[src/rtl/multi_channel_debouncer.sv]
// rtl/multi_channel_debouncer.sv - tick-sampled multi-channel switch debouncer with edge pulses
// Two-flop synchroniser, shared prescaler tick, and a per-channel STABLE/PENDING qualifier.
module multi_channel_debouncer #(
   parameter int                  CHANNELS     = 3,
   parameter int                  CLK_DIV      = 100000,
   parameter int                  STABLE_TICKS = 4,
   parameter logic [CHANNELS-1:0] RST_VALUE    = '0
) (
   input  logic                CLK,
   input  logic                RST,
   input  logic [CHANNELS-1:0] I,
   output logic [CHANNELS-1:0] D,
   output logic [CHANNELS-1:0] RISE,
   output logic [CHANNELS-1:0] FALL,
   output logic                TICK
);

   localparam int PW = (CLK_DIV > 1) ? $clog2(CLK_DIV) : 1;
   localparam int CW = $clog2(STABLE_TICKS) + 1;
   localparam logic [PW-1:0] P_LAST = PW'(CLK_DIV - 1);
   localparam logic [CW-1:0] C_LAST = CW'(STABLE_TICKS - 1);

   typedef enum logic {ST_STABLE, ST_PENDING} state_t;

   logic [CHANNELS-1:0] s1;
   logic [CHANNELS-1:0] s;
   logic [PW-1:0]       p;
   state_t              state_q [CHANNELS];
   state_t              state_d [CHANNELS];
   logic [CW-1:0]       cnt_q   [CHANNELS];
   logic [CW-1:0]       cnt_d   [CHANNELS];
   logic [CHANNELS-1:0] accept;
   logic [CHANNELS-1:0] d_next;
   logic [CHANNELS-1:0] rise_d;
   logic [CHANNELS-1:0] fall_d;

   always_ff @(posedge CLK) begin
      if (RST) begin
         s1 <= RST_VALUE;
         s  <= RST_VALUE;
         p  <= '0;
      end else begin
         s1 <= I;
         s  <= s1;
         p  <= (p == P_LAST) ? '0 : p + 1'b1;
      end
   end

   assign TICK = (p == P_LAST);

   always_ff @(posedge CLK) begin
      if (RST) begin
         D    <= RST_VALUE;
         RISE <= '0;
         FALL <= '0;
         for (int n = 0; n < CHANNELS; n++) begin
            state_q[n] <= ST_STABLE;
            cnt_q[n]   <= '0;
         end
      end else begin
         D    <= d_next;
         RISE <= rise_d;
         FALL <= fall_d;
         for (int n = 0; n < CHANNELS; n++) begin
            state_q[n] <= state_d[n];
            cnt_q[n]   <= cnt_d[n];
         end
      end
   end

   // Outside tick cycles everything holds except the edge pulses, which drop to 0.
   always_comb begin
      for (int n = 0; n < CHANNELS; n++) begin
         state_d[n] = state_q[n];
         cnt_d[n]   = cnt_q[n];
         accept[n]  = 1'b0;
         d_next[n]  = D[n];
         rise_d[n]  = 1'b0;
         fall_d[n]  = 1'b0;
         if (TICK) begin
            case (state_q[n])
               ST_STABLE: begin
                  if (s[n] != D[n]) begin
                     if (STABLE_TICKS == 1) begin
                        accept[n] = 1'b1;
                        cnt_d[n]  = '0;
                     end else begin
                        state_d[n] = ST_PENDING;
                        cnt_d[n]   = CW'(1);
                     end
                  end else begin
                     cnt_d[n] = '0;
                  end
               end
               ST_PENDING: begin
                  if (s[n] == D[n]) begin
                     state_d[n] = ST_STABLE;
                     cnt_d[n]   = '0;
                  end else if (cnt_q[n] == C_LAST) begin
                     accept[n]  = 1'b1;
                     state_d[n] = ST_STABLE;
                     cnt_d[n]   = '0;
                  end else begin
                     cnt_d[n] = cnt_q[n] + 1'b1;
                  end
               end
            endcase
         end
         if (accept[n]) begin
            d_next[n] = s[n];
            rise_d[n] = s[n];
            fall_d[n] = ~s[n];
         end
      end
   end

endmodule
[config.mk]
export PLATFORM = asap7
export DESIGN_NAME = multi_channel_debouncer
export DESIGN_NICKNAME = d
export VERILOG_FILES = /design/src/rtl/multi_channel_debouncer.sv
export SDC_FILE = /design/constraint.sdc
export NUM_CORES = 1
export LEC_CHECK = 0
export BUFFER_PORTS_ARGS = -buffer_cell BUFx2_ASAP7_75t_R
export CAP_MARGIN = 20
export CORE_ASPECT_RATIO = 2
export CORE_MARGIN = 3
export CORE_UTILIZATION = 55
export CORNER = WC
export CTS_CLUSTER_SIZE = 8
export DETAILED_ROUTE_END_ITERATION = 10
export GPL_TIMING_DRIVEN = 0
export PLACE_DENSITY = 0.75
export SYNTH_ARGS = -nofsm -noshare
export SYNTH_HDL_FRONTEND = slang
export SYNTH_SLANG_ARGS = --single-unit
[constraint.sdc]
# times in ps, capacitances in fF
create_clock -name CLK -period 530 [get_ports CLK]
set_input_delay 26.5 -clock CLK [delete_from_list [all_inputs] [get_ports CLK]]
set_output_delay 26.5 -clock CLK [all_outputs]
set_load 2 [all_outputs]
# --- Word level (Yosys, flattened, before mapping) ---
# Memories as Yosys holds them, arrays and structs flattened.
# Index checks and enable logic that the tools add are counted.
totals:
  n_memories: 2
  output_inout_bits: 10
  regBits: 32
  input_bits: 5
  mem_bits_rw: 12
mem_list:
  columns: ["memory", "words", "width", "rd", "rd_ports_with_merged_regs", "write_ports", "line", "rtl"]
  rows:
  - ["cnt_q", 3, 3, 3, 0, 3, "30", "logic [CW-1:0] cnt_q [CHANNELS];"]
  - ["state_q", 3, 1, 3, 0, 3, "28", "state_t state_q [CHANNELS];"]
op_classes:
  n_addsub: 4
  reduce_logical: 4
  muxes: 51
  eq_ne: 10
  bitwise: 15
ops:
  columns: ["operator", "count"]
  rows:
  - ["$mux 3", 12]
  - ["$mux 1", 33]
  - ["$pmux 3 s2", 3]
  - ["$add 17x1->17 const B", 1]
  - ["$eq 17x17->1 const B", 1]
  - ["$add 3x1->3 const B", 3]
  - ["$eq 3x2->1 const B", 3]
  - ["$not 1->1", 9]
  - ["$reduce_or 2->1", 4]
  - ["$or 1x1->1", 6]
  - ["$pmux 1 s2", 3]
  - ["$eq 1x1->1", 3]
  - ["$ne 1x1->1", 3]

# --- Logic depth before layout (Yosys ltp) ---
# Gate-level depths: netlist (run 1).
# An unclocked memory read counts as a cell.
depth:
  depth_word: 8
  depth_mapped: 7
  depth_no_buf: 4

# --- Least setup slack after synthesis (run 1) ---
# No wires, ideal clock.
synth_path:
  path_kind: "register to register"
  startpoint: "register p[0]"
  endpoint: "memory cnt_q[0][6] in the netlist's numbering"
  n_path_buf: 2
  slack_ps: 90.3
  period_less_slack_ps: 439.7
  path_stages_with_launch: 7
  t_arrival_ps: 410.0
  path_cell_list: "DFFHQNx1 -> OR5x1 -> BUFx3 -> OR4x1 -> BUFx6f -> OR5x1 -> OAI21x1"
synth_rtl:
  columns: ["element", "line", "rtl"]
  rows:
  - ["start: declaration", "27", "logic [PW-1:0] p;"]
  - ["start signal: assignment", "45", "p <= (p == P_LAST) ? '0 : p + 1'b1;"]
  - ["end: declaration", "30", null]

# --- Final worst setup path (run 1) ---
layout_path:
  startpoint: "register p[5]"
  endpoint: "output TICK"
layout_via:
  elab_chain_len: 1
layout_lines:
  columns: ["element", "line", "rtl"]
  rows:
  - ["$eq 17x17->1", "49", "assign TICK = (p == P_LAST);"]
  - ["end: declaration", "15", "output logic TICK"]
# Every way passes these cells.

==> metrics.md, run 1 <==
| Metric | Value |
|---|---|
| DIE AREA | `178 sq um` |
| Critical Path End Type | `output port` |
| GRT Total Usage | `3.69%` |
| Post-synth top cells | `44 x DFFHQNx1, 22 x INVx1, 17 x AND3x1` |
| Utilization after layout | `66.4%` |
| CP arrival | `456 ps` |
| Hold_buf cts | `7` |
| Area grow syn2layout | `15.5%` |
| Worst Setup SP | `p[5]` |
| Congestion Overflow GR | `0` |
| Post-cts repair resize count | `0` |
| Highest clock rate | `2.07 GHz` |
| Port buffer count | `14` |
| Max Slew Vio Count | `0` |
| Final-report hold violation count | `0` |
| Synthesized area per cell | `0.138 sq um` |
| Outcome | `completed` |
| Htree depth | `2` |
| Clk Latency, worst-skew pair | `82 ps` |
| Initial Utilization | `57.5%` |
| Finish-stage setup viols | `0` |
| Maxcap violations | `0` |
| TritonRoute pass-1 iters | `3` |
| Crit path required time | `503 ps` |
| Ys async rst share | `0%` |
| Largest net degree at the start of global routing | `14` |
| RSZ-0062 raised after global routing | `no` |
| DRC viols | `0` |
| Yosys reg bits | `44` |
| Cell taking the most area after synthesis | `DFFHQNx1` |
| Ant. Diodes | `0` |
| Top cell type's share of synthesized area | `45.7%` |
| Synth top area cells | `DFFHQNx1 46%, OR4x1 5.8%, AND3x1 5.3%, OAI21x1 4.6%, OR3x1 4.4%` |
| Wire length per cell | `1.74 microns` |
| First-pass GRT wire length | `884 microns` |
| Multi-input logic area | `13.4 sq um` |
| Min Tclk post-route | `483 ps` |
| Syn Std Cell Area | `28.1 sq um` |
| Ys Warns | `3` |
| Hold/Removal Path Class | `input port to register` |
| Final worst clock skew | `8.82 ps` |
| Worst rel slew slack | `66.5%` |
| Post-route ant nets | `0` |
| Layout Nets | `236` |
| Share of the yosys chip area belonging to registers | `45.7%` |
| Post-DP HPWL | `424 microns` |
| VDD IR-drop max | `2300 uV` |
| Storage element area | `12.8 sq um` |
| Mapped Cells | `203` |
| Slew @ Worst Pin | `107 ps` |
| Area of the core | `48.8 sq um` |
| Worst Reg2Reg Path Length in Cells | `6` |
| CTS tree | `done` |
| IO Count | `15` |
| Cts bufs inserted | `5` |
| Final Cycle Share | `91.1%` |
| Setup tns final | `0 ps` |
| Critical R2R Capture | `cnt_q[0][6]` |
| Clock Path Buffers | `2` |
| Vias per inst | `6.09` |
| Clk root buf | `BUFx2` |
| Die W | `11.1 microns` |
| Critical path endpoint | `TICK` |
| Starting DRT DRC Count | `89` |
| Worst R2R Setup Slack | `55 ps` |
| Routed vias | `1851` |
| Site row count | `36` |
| Leakage Power | `375 nW` |
| Die Span Y | `16.1 microns` |
| Vias in the first global route | `1905` |
| Power per cell area | `3830 nW/um^2` |
| CP Max Fanout | `8` |
| Synth Net Count | `208` |
| Startpoint Class | `register` |
| Reg clk slew, reported paths | `61 ps` |
| GP Congestion | `0.538` |
| Power consumption | `0.124 mW` |
| Hold WS | `9.39 ps` |
| WL final | `529 microns` |
| Most frequent cell after synthesis | `DFFHQNx1` |
| Share of layout cells above drive strength 1 | `26.3%` |
| CTS sink cnt | `44` |
| Synth Flop Type | `DFFHQNx1` |
| Fillers | `246` |
| Type of the worst setup path | `register to output port` |
| Worst R2R Start | `p[0]` |
| Setup Fix Bufs, Post-CTS | `0` |
| Unique masters post-synth | `26` |
==> sequential cells by signal (all words and copies together), names as in the netlist <==
name / flops
RISE: 3
p: 17
D: 3
state_q: 3
s1: 3
cnt_q: 9
s: 3
FALL: 3
==> kinds of logic after synthesis <==
logic type                after synthesis  synth area share (%)
and+or+nand+nor                        98                  33.5
DFF                                    44                  45.7
buffers and inverters                  32                  6.44
AOI/OAI and AO/OA                      22                  10.3
xor gates and xnor gates                7                  4.00
==> metrics by stage <==
step,setup slack (ps),instance area (sq um),std cells
4_1_cts,43.9,32.4,304
2_1_floorplan,90.3,28.1,203
5_1_grt,22.6,32.4,304
6_report,47.2,32.4,304
3_5_place_dp,67.5,31.2,289
3_3_place_gp,76.3,31.2,289
==> layout by cell type (no fill, tap or decap) <==
cell type	Yosys	routed
DFFHQNx1	44	44
BUFx6f	1	1
NAND2x1	11	11
AND3x1	17	17
AO31x2	1	1
BUFx10	0	1
AO21x1	1	1
AOI21x1	3	3
OAI21x1	11	11
OA21x2	1	1
AND2x2	8	8
AND5x1	5	5
BUFx3	3	3
OR5x1	5	5
NOR2x1	12	12
XOR2x2	4	4
OR4x1	16	16
NAND3x1	1	1
INVx1	22	22
OR2x2	5	5
BUFx2	6	33
OR3x1	14	14
XNOR2x2	3	3
NOR3x1	3	3
INVx3	0	1
AOI22x1	3	3
AOI221x1	2	2
AND4x1	1	1
==> report_power, final <==
group,internal (mW),switching [mW],total [mW]
clock network,0.0159,0.0239,0.0397
registers,0.0777,0.00104,0.0789
logic,0.00273,0.00258,0.00556
==> routing by layer <==
metal	wire [microns]	track usage, %	vias to the layer above
M2	170	6.31	991
M7	0	0	-
M5	11	1.12	0
M3	308	8.85	88
M6	0	0	0
M1	-	-	761
M4	39	1.32	11
==> how the worst min path moves through the flow <==
stage	from	end	depth (start not counted)
6_report	RST	D[2]	4
5_1_grt	RST	D[2]	4
4_1_cts	RST	D[2]	4
3_5_place_dp	I[0]	s1[0]	2
3_3_place_gp	I[1]	s1[1]	2
2_1_floorplan	I[0]	s1[0]	1
==> critical path, cell delays in order, from the launching register on <==
cell and delay [ps]:
DFFHQNx1 86, BUFx2 46, NAND3x1 18, OR4x1 62, BUFx2 49, NOR3x1 58, BUFx2 53
==> area by class of cell <==
type / instances / area share, %
clock buffers: 7 / 1.98
plain buffers: 10 / 2.61
multi-input cells: 127 / 41.4
clock inverters: 1 / 0.225
flip-flops and latches: 44 / 39.6
well taps: 72 / 6.48
inverters: 22 / 2.97
repair buffers: 21 / 4.72
Power figures use the tool's default switching activity.
==> run 2: changes to the inputs <==
- ABC_AREA: unset -> 1
- PLACE_DENSITY: 0.75 -> 0.74
==> run 2 against run 1 <==
  * Area after synthesis rose by 16%
  * Die area rose by 8.4%
  * Routed wire length fell by 0.38%
  * Largest cell class unchanged
  * Largest power group unchanged
  * Critical endpoint unchanged
  * Cell count rose by 15%
==> metrics.md, run 2 <==
| Metric | Value |
|---|---|
| Top flop regs | `p: 17 flops, cnt_q: 9 flops` |
| Site row count | `39 (+8.3%)` |
| Maxcap violations | `0 (unchanged)` |
| Layout Nets | `276 (+17%)` |
| Pre-CTS worst setup slack | `82.5 ps (+14.9 ps)` |
| GP Congestion | `0.486 (-9.7%)` |
| Clk root buf | `BUFx2` |
| Synth Net Count | `247 (+19%)` |
| Utilization after layout | `65.1% (-1.3 points)` |
| Most frequent cell after synthesis | `DFFHQNx1` |
| Min Tclk post-route | `481 ps (-1.77 ps)` |
| Wire length per cell | `1.51 microns (-13%)` |
| Most common cell after layout, fill and taps aside | `DFFHQNx1` |
| Vias per inst | `5.37 (-12%)` |
| Synthesized area per cell | `0.134 sq um (-3.0%)` |
| Top cell type's share of synthesized area | `39.5% (-6.2 points)` |
| WL final | `527 microns (-0.38%)` |
| Initial Utilization | `57.1% (-0.39 points)` |
| DRC viols | `0 (unchanged)` |
| Die Span Y | `16.9 microns (+4.7%)` |
| Power consumption | `0.123 mW (-0.94%)` |
| Post-DP HPWL | `417 microns (-1.5%)` |
| Synth Flop Type | `DFFHQNx1` |
| DIE AREA | `193 sq um (+8.4%)` |
| Final Cycle Share | `90.8% (-0.33 points)` |
| GRT Total Usage | `3.47% (-0.22 points)` |
| Outcome | `completed` |
| Final worst clock skew | `9.03 ps (+0.210 ps)` |
| Syn Std Cell Area | `32.5 sq um (+16%)` |
| Simple-gate area share of the yosys netlist | `37.6% (+4.1 points)` |
| Slew @ Worst Pin | `108 ps (+0.859 ps)` |
| Port buffer count | `13 (-1)` |
| Post-route ant nets | `0 (unchanged)` |
| Type of the worst setup path | `register to output port` |
| CTS tree | `done` |
| Critical Path End Type | `output port` |
| IO Count | `15 (unchanged)` |
| Placed cell area | `35.7 sq um (+14%)` |
| Adder-cell share of the synthesized area | `0% (unchanged)` |
| Congestion Overflow GR | `0 (unchanged)` |
| Ant. Diodes | `0 (unchanged)` |
| Startpoint Class | `register` |
| Synthesized-area fraction occupied by xor and xnor cells | `2.96% (-1.0 points)` |
| Clk Latency, worst-skew pair | `84 ps (+2 ps)` |
| Highest clock rate | `2.08 GHz (+0.37%)` |
| Most frequent cells in the layout | `44 x DFFHQNx1, 36 x INVx1, 33 x NOR2x1` |
| Setup ws final | `49.0 ps (+1.77 ps)` |
| Vias in the first global route | `1969 (+3.4%)` |
| Max Slew Vio Count | `0 (unchanged)` |
| Most flop-heavy register | `p` |
| Post-synth top cells | `44 x DFFHQNx1, 36 x INVx1, 33 x NOR2x1` |
| Htree depth | `2 (unchanged)` |
| CP arrival | `455 ps (-2 ps)` |
| Hold/Removal Path Class | `input port to register` |
| CP Max Fanout | `10 (+2)` |
| Hold WS | `13.2 ps (+3.81 ps)` |
| Finish-stage setup viols | `0 (unchanged)` |
| CTS sink cnt | `44 (unchanged)` |
| Synth top area cells | `DFFHQNx1 40%, NOR2x1 8.9%, NAND2x1 7.3%, INVx1 4.8%, AOI21x1 3.6%` |
| Setup tns final | `0 ps (unchanged)` |
| RSZ-0062 raised after global routing | `no` |
| VDD IR-drop max | `2620 uV (+14%)` |
| Worst path cell trace | `INVx1, NOR2x1, NAND3x1, NOR3x1, BUFx4f, BUFx2` |
| Leakage Power | `434 nW (+16%)` |
| Mapped Cells | `242 (+19%)` |
| Worst rel slew slack | `66.2% (-0.27 points)` |
| Power per cell area | `3320 nW/um^2 (-13%)` |
| Dpl cells | `333 (+15%)` |
| Max FFs per register | `17 (unchanged)` |
| Ys async rst share | `0% (unchanged)` |
| Yosys reg bits | `44 (unchanged)` |
| CP max stage cell | `DFFHQNx1` |
| Reg clk slew, reported paths | `64 ps (+3 ps)` |
| Main combinational cell family by area after synthesis | `simple AND/OR/NAND/NOR gates` |
| Largest net degree at the start of global routing | `15 (+1)` |
| Area of the core | `56.9 sq um (+16%)` |
| Crit path required time | `503 ps (about the same)` |
| Routed vias | `1880 (+1.6%)` |
| Post-Layout Cell Count | `350 (+15%)` |
| Die W | `11.4 microns (+3.5%)` |
| Share of layout cells above drive strength 1 | `28.3% (+2.0 points)` |
| Post-cts repair resize count | `0 (unchanged)` |
| Starting DRT DRC Count | `26 (-71%)` |
| Largest stage delay on the critical path | `118 ps (+32 ps)` |
| First-pass GRT wire length | `876 microns (-0.90%)` |
| Post-synthesis compound-gate area fraction | `12.1% (+1.8 points)` |
| Share of the yosys chip area belonging to registers | `39.5% (-6.2 points)` |
| Cts bufs inserted | `5 (unchanged)` |
| Clock Path Buffers | `2 (unchanged)` |
| Final-report hold violation count | `0 (unchanged)` |
| Ys Warns | `3 (unchanged)` |
| Final Cell Area | `37.0 sq um (+14%)` |
| Cell taking the most area after synthesis | `DFFHQNx1` |
| Unique masters post-synth | `33 (+27%)` |
| TritonRoute pass-1 iters | `3 (unchanged)` |
| Area grow syn2layout | `14.0%` |
## run 2: changes by cell type in the layout (fill, tap and decap cells not counted), sizes merged, moves of 9 or more
cell,change
OR3,-9
NAND2,+20
INV,+18
OR4,-15
NOR2,+24
AND3,-9
## run 2: cell families (layout without fill, tap and decap cells)
family,count (synthesis),in the layout
buffers and inverters,44,74
AOI/OAI and AO/OA,32,32
and+or+nand+nor,116,116
DFF,44,44
xor gates and xnor gates,6,6
## run 2: final timing paths
path | endpoint | slack [ps] | startpoint | cells past startpoint
max | TICK | 49 | p[6] | 6
min | s1[0] | 13 | I[0] | 4
max reg2reg | cnt_q[0][7] | 73 | p[0] | 7
min reg2reg | s[1] | 62 | s1[1] | 1
## run 2: report_power, final
group          internal, mW  switching (mW)  total, mW  leakage (nW)
logic               0.00314         0.00330    0.00675           312
clock network        0.0120          0.0256     0.0376          9.43
registers            0.0776        0.000855     0.0786           113
## run 2: cell type report
class	instances	area, sq um
well taps	78	2.27
flip-flops and latches	44	12.8
clock buffers	6	0.481
repair buffers	22	1.60
plain buffers	5	0.744
inverters	39	1.79
fillers	354	19.9
multi-input cells	154	17.1
clock inverters	2	0.175
## run 2: critical path, delay by kind of cell (launching register included)
kind	cells	cell delay, ps
buf+inv	3	144
flops	1	118
simple gates	3	107
## run 2: timing repair
action,4_1_cts,5_1_grt
hold buffers,8,1
setup buffers,0,0
endpoints found under the hold margin,18,4
## run 2: per-layer routing
layer  routed length (microns)  GRT usage [%]  vias up  share of wire (%)
M1                           -              -      823                  -
M6                           0              0        0                  0
M5                          21           1.64        0                4.0
M3                         306           8.39       49                 58
M2                         179           5.61      996                 34
M7                           0              0        -                  0
M4                          20          0.972       12                3.8
